[src/rtl/first_one_iterator.sv]
// first_one_iterator
//
// Walks the set bits of a mask one at a time, lowest bit first. A mask is
// accepted over a valid/ready handshake. Each of its set bits then appears as
// one output beat, carried both as a one-hot vector and as a binary index.
// The final beat of a mask raises out_last. A new mask can be accepted on the
// same edge as the final beat, so beats keep flowing at one per cycle across
// mask boundaries.
//
// Ports:
//   clock      - system clock, rising edge
//   reset      - synchronous, active-high; discards any enumeration in flight
//   in_mask    - mask to enumerate, sampled on the input handshake
//   in_valid   - in_mask is valid
//   in_ready   - a new mask can be accepted this cycle
//   out_onehot - one-hot of the lowest bit not yet emitted (0 when idle)
//   out_index  - binary position of out_onehot (0 when idle)
//   out_last   - current beat is the final set bit of the mask
//   out_valid  - out_onehot, out_index and out_last are valid
//   out_ready  - downstream accepts the current beat
//   busy       - an enumeration is in progress (same as out_valid)

module first_one_iterator #(
    parameter int WIDTH = 8,
    localparam int INDEX_WIDTH = $clog2(WIDTH)
) (
    input  logic                   clock,
    input  logic                   reset,
    input  logic [WIDTH-1:0]       in_mask,
    input  logic                   in_valid,
    output logic                   in_ready,
    output logic [WIDTH-1:0]       out_onehot,
    output logic [INDEX_WIDTH-1:0] out_index,
    output logic                   out_last,
    output logic                   out_valid,
    input  logic                   out_ready,
    output logic                   busy
);

    typedef enum logic {
        IDLE,
        ITERATE
    } state_t;

    state_t                 state_q, state_d;
    logic [WIDTH-1:0]       remaining_q, remaining_d;
    logic [WIDTH-1:0]       first;
    logic [INDEX_WIDTH-1:0] firstIndex;
    logic                   inFire;
    logic                   outFire;

    // Lowest set bit of the remaining bits: adding one to the inverted value
    // carries up to exactly that position.
    assign first = remaining_q & (~remaining_q + WIDTH'(1));

    // Binary position of the one-hot. Each position ORs in its own index, so
    // the top bit encodes exactly even when WIDTH is not a power of two.
    always_comb begin
        firstIndex = '0;
        for (int i = 0; i < WIDTH; i++) begin
            if (first[i]) begin
                firstIndex = firstIndex | INDEX_WIDTH'(i);
            end
        end
    end

    assign out_valid  = (state_q == ITERATE);
    assign busy       = out_valid;
    assign out_onehot = out_valid ? first : '0;
    assign out_index  = out_valid ? firstIndex : '0;
    assign out_last   = out_valid && ((remaining_q & ~first) == '0);

    // Accept a new mask when idle, or on the final beat of the current mask
    // so that the next mask's first beat follows with no gap.
    assign in_ready = (state_q == IDLE) || (out_valid && out_ready && out_last);
    assign inFire   = in_valid && in_ready;
    assign outFire  = out_valid && out_ready;

    // Next-state logic. A newly accepted mask overrides the clearing done by
    // the final beat. An all-zero mask is taken in but emits nothing.
    always_comb begin
        state_d     = state_q;
        remaining_d = remaining_q;
        if (outFire) begin
            if (out_last) begin
                remaining_d = '0;
                state_d     = IDLE;
            end else begin
                remaining_d = remaining_q & ~first;
            end
        end
        if (inFire) begin
            remaining_d = in_mask;
            state_d     = (in_mask != '0) ? ITERATE : IDLE;
        end
    end

    // Reset wins over any handshake on the same edge.
    always_ff @(posedge clock) begin
        if (reset) begin
            state_q     <= IDLE;
            remaining_q <= '0;
        end else begin
            state_q     <= state_d;
            remaining_q <= remaining_d;
        end
    end

endmodule

[config.mk]
export PLATFORM = asap7
export DESIGN_NAME = first_one_iterator
export DESIGN_NICKNAME = d
export VERILOG_FILES = /design/src/rtl/first_one_iterator.sv
export SDC_FILE = /design/constraint.sdc
export NUM_CORES = 1
export LEC_CHECK = 0
export BUFFER_PORTS_ARGS = -buffer_cell BUFx2_ASAP7_75t_R
export CORE_UTILIZATION = 54
export CORNER = WC
export CTS_BUF_LIST = BUFx8_ASAP7_75t_R
export CTS_CLUSTER_SIZE = 30
export DETAILED_ROUTE_END_ITERATION = 10
export GPL_TIMING_DRIVEN = 0
export PLACE_DENSITY_LB_ADDON = 0.12
export REMOVE_ABC_BUFFERS = 1
export SETUP_SLACK_MARGIN = 2.0
export SLEW_MARGIN = 20
export SYNTH_ARGS = -nofsm -noshare
export SYNTH_HDL_FRONTEND = slang
export SYNTH_SLANG_ARGS = --single-unit
[constraint.sdc]
# times in ps, capacitances in fF
create_clock -name clock -period 650 [get_ports clock]
set_input_delay 162.5 -clock clock [delete_from_list [all_inputs] [get_ports clock]]
set_output_delay 162.5 -clock clock [all_outputs]
set_load 0.5 [all_outputs]
==> results.ini, run 1 <==
[global_route]
grt_max_degree=16
grt_pass1_wl_um=403
grt_usage=0.0696
grt_pass1_vias=969
overflow=0

[clock_tree]
htreeDepth=1
root_buffer=BUFx8
postCtsHoldBufs=0
clkLatencyLatePin_ps=59
clk_path_buf_depth=2
clkTransAtPathRegs_ps=16
cts_buffers=3
tritoncts=done
cts.sinks=9

[worst_setup_path]
rrSetupSlack_ps=221
regToRegEndpoint=remaining_q[0]$_SDFFE_PP0P_
cp_max_fo=11
worstSetupPathType=register to output port
crit-reg2reg-launch=remaining_q[0]$_SDFFE_PP0P_
crit_path_start_kind=register
cp-end-kind=output port
ff2ff_path_depth=5
cp.arrival_ps=453
required_ps=488

[min_path]
holdPathStages=2
holdPathEnd=busy$_SDFFE_PP0P_
worstHoldStart=busy$_SDFFE_PP0P_
hold_path_class=register to register

[timing]
finalMaxSlewViolations=0
fin_crit_ps=615
max_slew_margin=0.525
finClkSkew_ps=1.46
rsz0062_at_grt=false
hold_slack_ps=132
setup_ws_ps=35.0
fin_setup_tns_ps=0
fin_crit_sh=0.946
tightest_slew_ps=152
max_freq_ghz=1.63
setup_viol=0
hold_viol_final=0

[final_layout]
fill_cells=139
diodes=0
drive_gt1_frac=0.380
syn_to_final_growth_pct=14.1
fin_util=0.647
final_nets=134

[yosys]
synth_common_cells=INVx1 (15), BUFx2 (12), AND3x1 (10), DFFHQNx1 (9), AO21x1 (7)
syn_inst=109
synth_ff_type=DFFHQNx1
synth_most_common_cell=INVx1
yosysUniqueCellTypes=24
syn-cell-area_um2=12.2
synth_area_leader_cell=DFFHQNx1
syn_avg_cell_area_um2=0.112
yosys_warnings=1
synth_area_leaders=DFFHQNx1 (21%), AND3x1 (7.2%), BUFx2 (7.2%), BUFx6f (7.2%), AOI211x1 (5.7%)
synth_top_area_frac=0.215
synth-seq-area-share=0.215
ys_ff_latch=9
async_flop_share=0

[place]
gp_congestion=0.471
dp_hpwl_um=193
pre_cts_ws_ps=84.4
portBuffers=26

[routing]
firstDrtPassIters=4
finalWirelength_um=246
drt_iter0_drc=29
ant_nets=0
via_per_inst=6.54
route.detailed.drc=0
wl_per_cell_um=1.59
vias=1014

[power_and_ir_drop]
vdd_drop_max_mv=1.86
p_leak_nw=163
sequentialPowerShare=0.342
p_total_w=0.0000483
clkPwrFrac=0.356
p_comb_frac=0.302
p_sw_frac=0.288
internal_power_w=0.0000343
power.density_nw_per_um2=3460
p_sw_w=0.0000139

[die]
io_pins=27
die_x_um=6.76
fp.dieH_um=6.76
core_um2=21.6
rows=17
initial_utilization=0.567
dieArea_um2=45.7

[run_status]
status=complete, no violations

[flow_run]
cap_violations=0

power by group through the flow:
stage                     clock network, W  registers [W]  logic [W]
after floorplan                          0      0.0000164  0.0000107
after global placement                   0      0.0000168  0.0000143
after detailed placement                 0      0.0000169  0.0000145
after CTS                        0.0000174      0.0000165  0.0000145
after global routing             0.0000179      0.0000167  0.0000154
final                            0.0000172      0.0000165  0.0000146
cell type report:
class	count	area, um2	area share
Inverter	15	0.656	0.0470
Tap cell	34	0.991	0.0711
Timing Repair Buffer	26	1.90	0.136
Sequential cell	9	2.62	0.188
Clock inverter	1	0.0437	0.00313
Clock buffer	3	0.525	0.0376
Multi-Input combinational cell	67	7.22	0.517
worst max-delay path by stage:
stage	cells past startpoint	start	slack [ps]	endpoint
floorplan	4	remaining_q[0]$_SDFFE_PP0P_	150	in_ready
global placement	5	remaining_q[0]$_SDFFE_PP0P_	85	in_ready
detailed placement	5	remaining_q[0]$_SDFFE_PP0P_	84	in_ready
CTS	5	remaining_q[0]$_SDFFE_PP0P_	19	in_ready
global route	5	remaining_q[0]$_SDFFE_PP0P_	20	in_ready
finish	5	remaining_q[0]$_SDFFE_PP0P_	35	in_ready
worst max-delay path: stages, from the launching register on:
cell and delay [ps]:
DFFHQNx1 125, AND4x2 101, AND2x2 49, OA211x2 47, AO21x1 38, BUFx2 31
kinds of logic after synthesis:
logic type / count (synthesis) / share of synthesized area
AOI/OAI and AO/OA: 32 / 0.318
buffers and inverters: 33 / 0.197
and+or+nand+nor: 35 / 0.271
DFF: 9 / 0.215
what timing repair did:
| item | in CTS | in global routing |
|---|---|---|
| endpoints found under the setup margin | 0 | 1 |
| gates resized for setup | 0 | 1 |
| setup buffers | 0 | 0 |
registers in the layout, indices dropped and copies added (netlist names):
signal       count
busy             1
remaining_q      8
layer usage:
| metal | wire, um | track usage | vias to the layer above |
|---|---|---|---|
| M4 | 27 | 0.0298 | 20 |
| M7 | 0 | 0 | - |
| M1 | - | - | 403 |
| M6 | 0 | 0 | 0 |
| M3 | 118 | 0.136 | 77 |
| M2 | 85 | 0.149 | 514 |
| M5 | 15 | 0.0256 | 0 |
stage by stage:
step	instances	area, um2
after global routing	155	14.0
final	155	14.0
after floorplan	91	10.5
after CTS	155	13.9
after detailed placement	151	13.4
after global placement	151	13.4
layout by cell type, fill, tap and decap left out, types with 4 or more instances in the layout:
cell      instances
DFFHQNx1          9
AOI211x1          4
AND2x2            6
AND3x1           10
NOR2x1            5
OA211x2           5
INVx1            16
BUFx2            26
AO21x1            7
AO32x1            5
Note: power is estimated with default switching activity, not from simulation.
==> run 2, diff against run 1 <==
--- a/config.mk
+++ b/config.mk
@@ -12,10 +12,9 @@
 export CTS_CLUSTER_SIZE = 30
 export DETAILED_ROUTE_END_ITERATION = 10
 export GPL_TIMING_DRIVEN = 0
-export PLACE_DENSITY_LB_ADDON = 0.12
+export PLACE_DENSITY = 0.83
 export REMOVE_ABC_BUFFERS = 1
 export SETUP_SLACK_MARGIN = 2.0
-export SLEW_MARGIN = 20
 export SYNTH_ARGS = -nofsm -noshare
 export SYNTH_HDL_FRONTEND = slang
 export SYNTH_SLANG_ARGS = --single-unit
==> run 2 against run 1 <==
Worst setup slack lost 19 ps. Non-clock buffer count is the same. First-iteration DRC count shrank 21%. Combinational power is essentially flat. Final area shrank 0.10%. Final cell count is the same. Power grew 1.0%. Critical path type unchanged. Largest power group unchanged.
==> results.ini, run 2 (synthesis gave the netlist of run 1 again) <==
[run_status]
status=complete, no violations

[timing]
tightest_slew_ps=153
hold_viol_final=0
max_freq_ghz=1.58
setup_viol=0
fin_crit_sh=0.975
finClkSkew_ps=1.39
fin_crit_ps=634
finalMaxSlewViolations=0
rsz0062_at_grt=false
fin_setup_tns_ps=0
max_slew_margin=0.521

[routing]
via_per_inst=6.66
finalWirelength_um=253
wl_per_cell_um=1.63
vias=1032
firstDrtPassIters=2
dr_wl_m4_um=36
drt_iter0_drc=23
wl_m2_um=86
route.detailed.drc=0
m3_length_um=120
ant_nets=0

[die]
die_x_um=6.76
initial_utilization=0.567
io_pins=27
rows=17
core_um2=21.6
dieArea_um2=45.7
fp.dieH_um=6.76

[power_and_ir_drop]
vdd_drop_max_mv=1.88
p_leak_nw=163
power.density_nw_per_um2=3500

[final_layout]
final_cell_mix=BUFx2 (26), INVx1 (16), AND3x1 (10)
final_common_cell=BUFx2
drive_gt1_frac=0.372
final_cells=155
largest_reg_flops=8
syn_to_final_growth_pct=13.9
diodes=0
final_nets=134
largest_register=remaining_q

[clock_tree]
cts.sinks=9
clk_path_buf_depth=2
postCtsHoldBufs=0
tritoncts=done
cts_setup_buffers=0
clkTransAtPathRegs_ps=16
ctsResizeCount=0
root_buffer=BUFx8
cts_buffers=3
clkLatencyLatePin_ps=60
htreeDepth=1

[worst_setup_path]
cp_max_fo=11
cp-end-kind=output port
crit-reg2reg-launch=remaining_q[0]$_SDFFE_PP0P_
cp.arrival_ps=472
ff2ff_path_depth=5
required_ps=488
worstSetupPathType=register to output port
rrSetupSlack_ps=203
crit_path_start_kind=register
crit_start=remaining_q[0]$_SDFFE_PP0P_
regToRegEndpoint=remaining_q[0]$_SDFFE_PP0P_

[global_route]
grt_pass1_vias=964
overflow=0
grt_pass1_wl_um=416
grt_usage=0.0729
grt_max_degree=16

[place]
dp_cells=151
gp_congestion=0.479
dp_hpwl_um=193
portBuffers=26

[flow_run]
cap_violations=0

[min_path]
hold_path_class=register to register
worstHoldStart=busy$_SDFFE_PP0P_
holdPathEnd=busy$_SDFFE_PP0P_
holdPathStages=2

run 2: cell count changes in the layout (fill, tap and decap cells not counted):
cell and change:
AND4x1 +1, AND4x2 -1
run 2: critical path: stages (launching register included):
cell and delay, ps:
DFFHQNx1 125, AND4x1 111, AND2x2 58, OA211x2 47, AO21x1 38, BUFx2 31
run 2: per-layer routing:
metal / share of wire / global-route usage
M2: 0.34 / 0.150
M3: 0.47 / 0.141
M4: 0.14 / 0.0414
M5: 0.036 / 0.0246
M6: 0 / 0
M7: 0 / 0
run 2: cell type report:
cell class	instances	area, um2
fillers	123	7.63
multi-input cells	67	7.20
flip-flops and latches	9	2.62
repair buffers	26	1.90
well taps	34	0.991
inverters	15	0.656
clock buffers	3	0.525
clock inverters	1	0.0437
run 2: power by group:
group	internal, W	total (W)	switching, W
clock network	0.0000124	0.0000177	0.00000527
registers	0.0000142	0.0000165	0.00000223
logic	0.00000752	0.0000146	0.00000698
run 2: per-stage QoR:
step | util | area (um2) | hold WS [ps] | power, W | setup WS (ps)
after global routing | 0.646 | 13.9 | 133 | 0.0000503 | 3.59
after floorplan | - | 10.5 | 121 | 0.0000271 | 150
after CTS | 0.646 | 13.9 | 129 | 0.0000489 | 20.1
final | 0.646 | 13.9 | 130 | 0.0000488 | 16.0
after global placement | 0.620 | 13.4 | 127 | 0.0000310 | 89.3
after detailed placement | 0.620 | 13.4 | 128 | 0.0000313 | 86.0
run 2: worst max path at each step:
stage / end / slack, ps / cells past startpoint
after floorplan: in_ready / 150 / 4
after global placement: in_ready / 89 / 5
after detailed placement: in_ready / 86 / 5
after CTS: in_ready / 20 / 5
after global routing: in_ready / 4 / 5
final: in_ready / 16 / 5
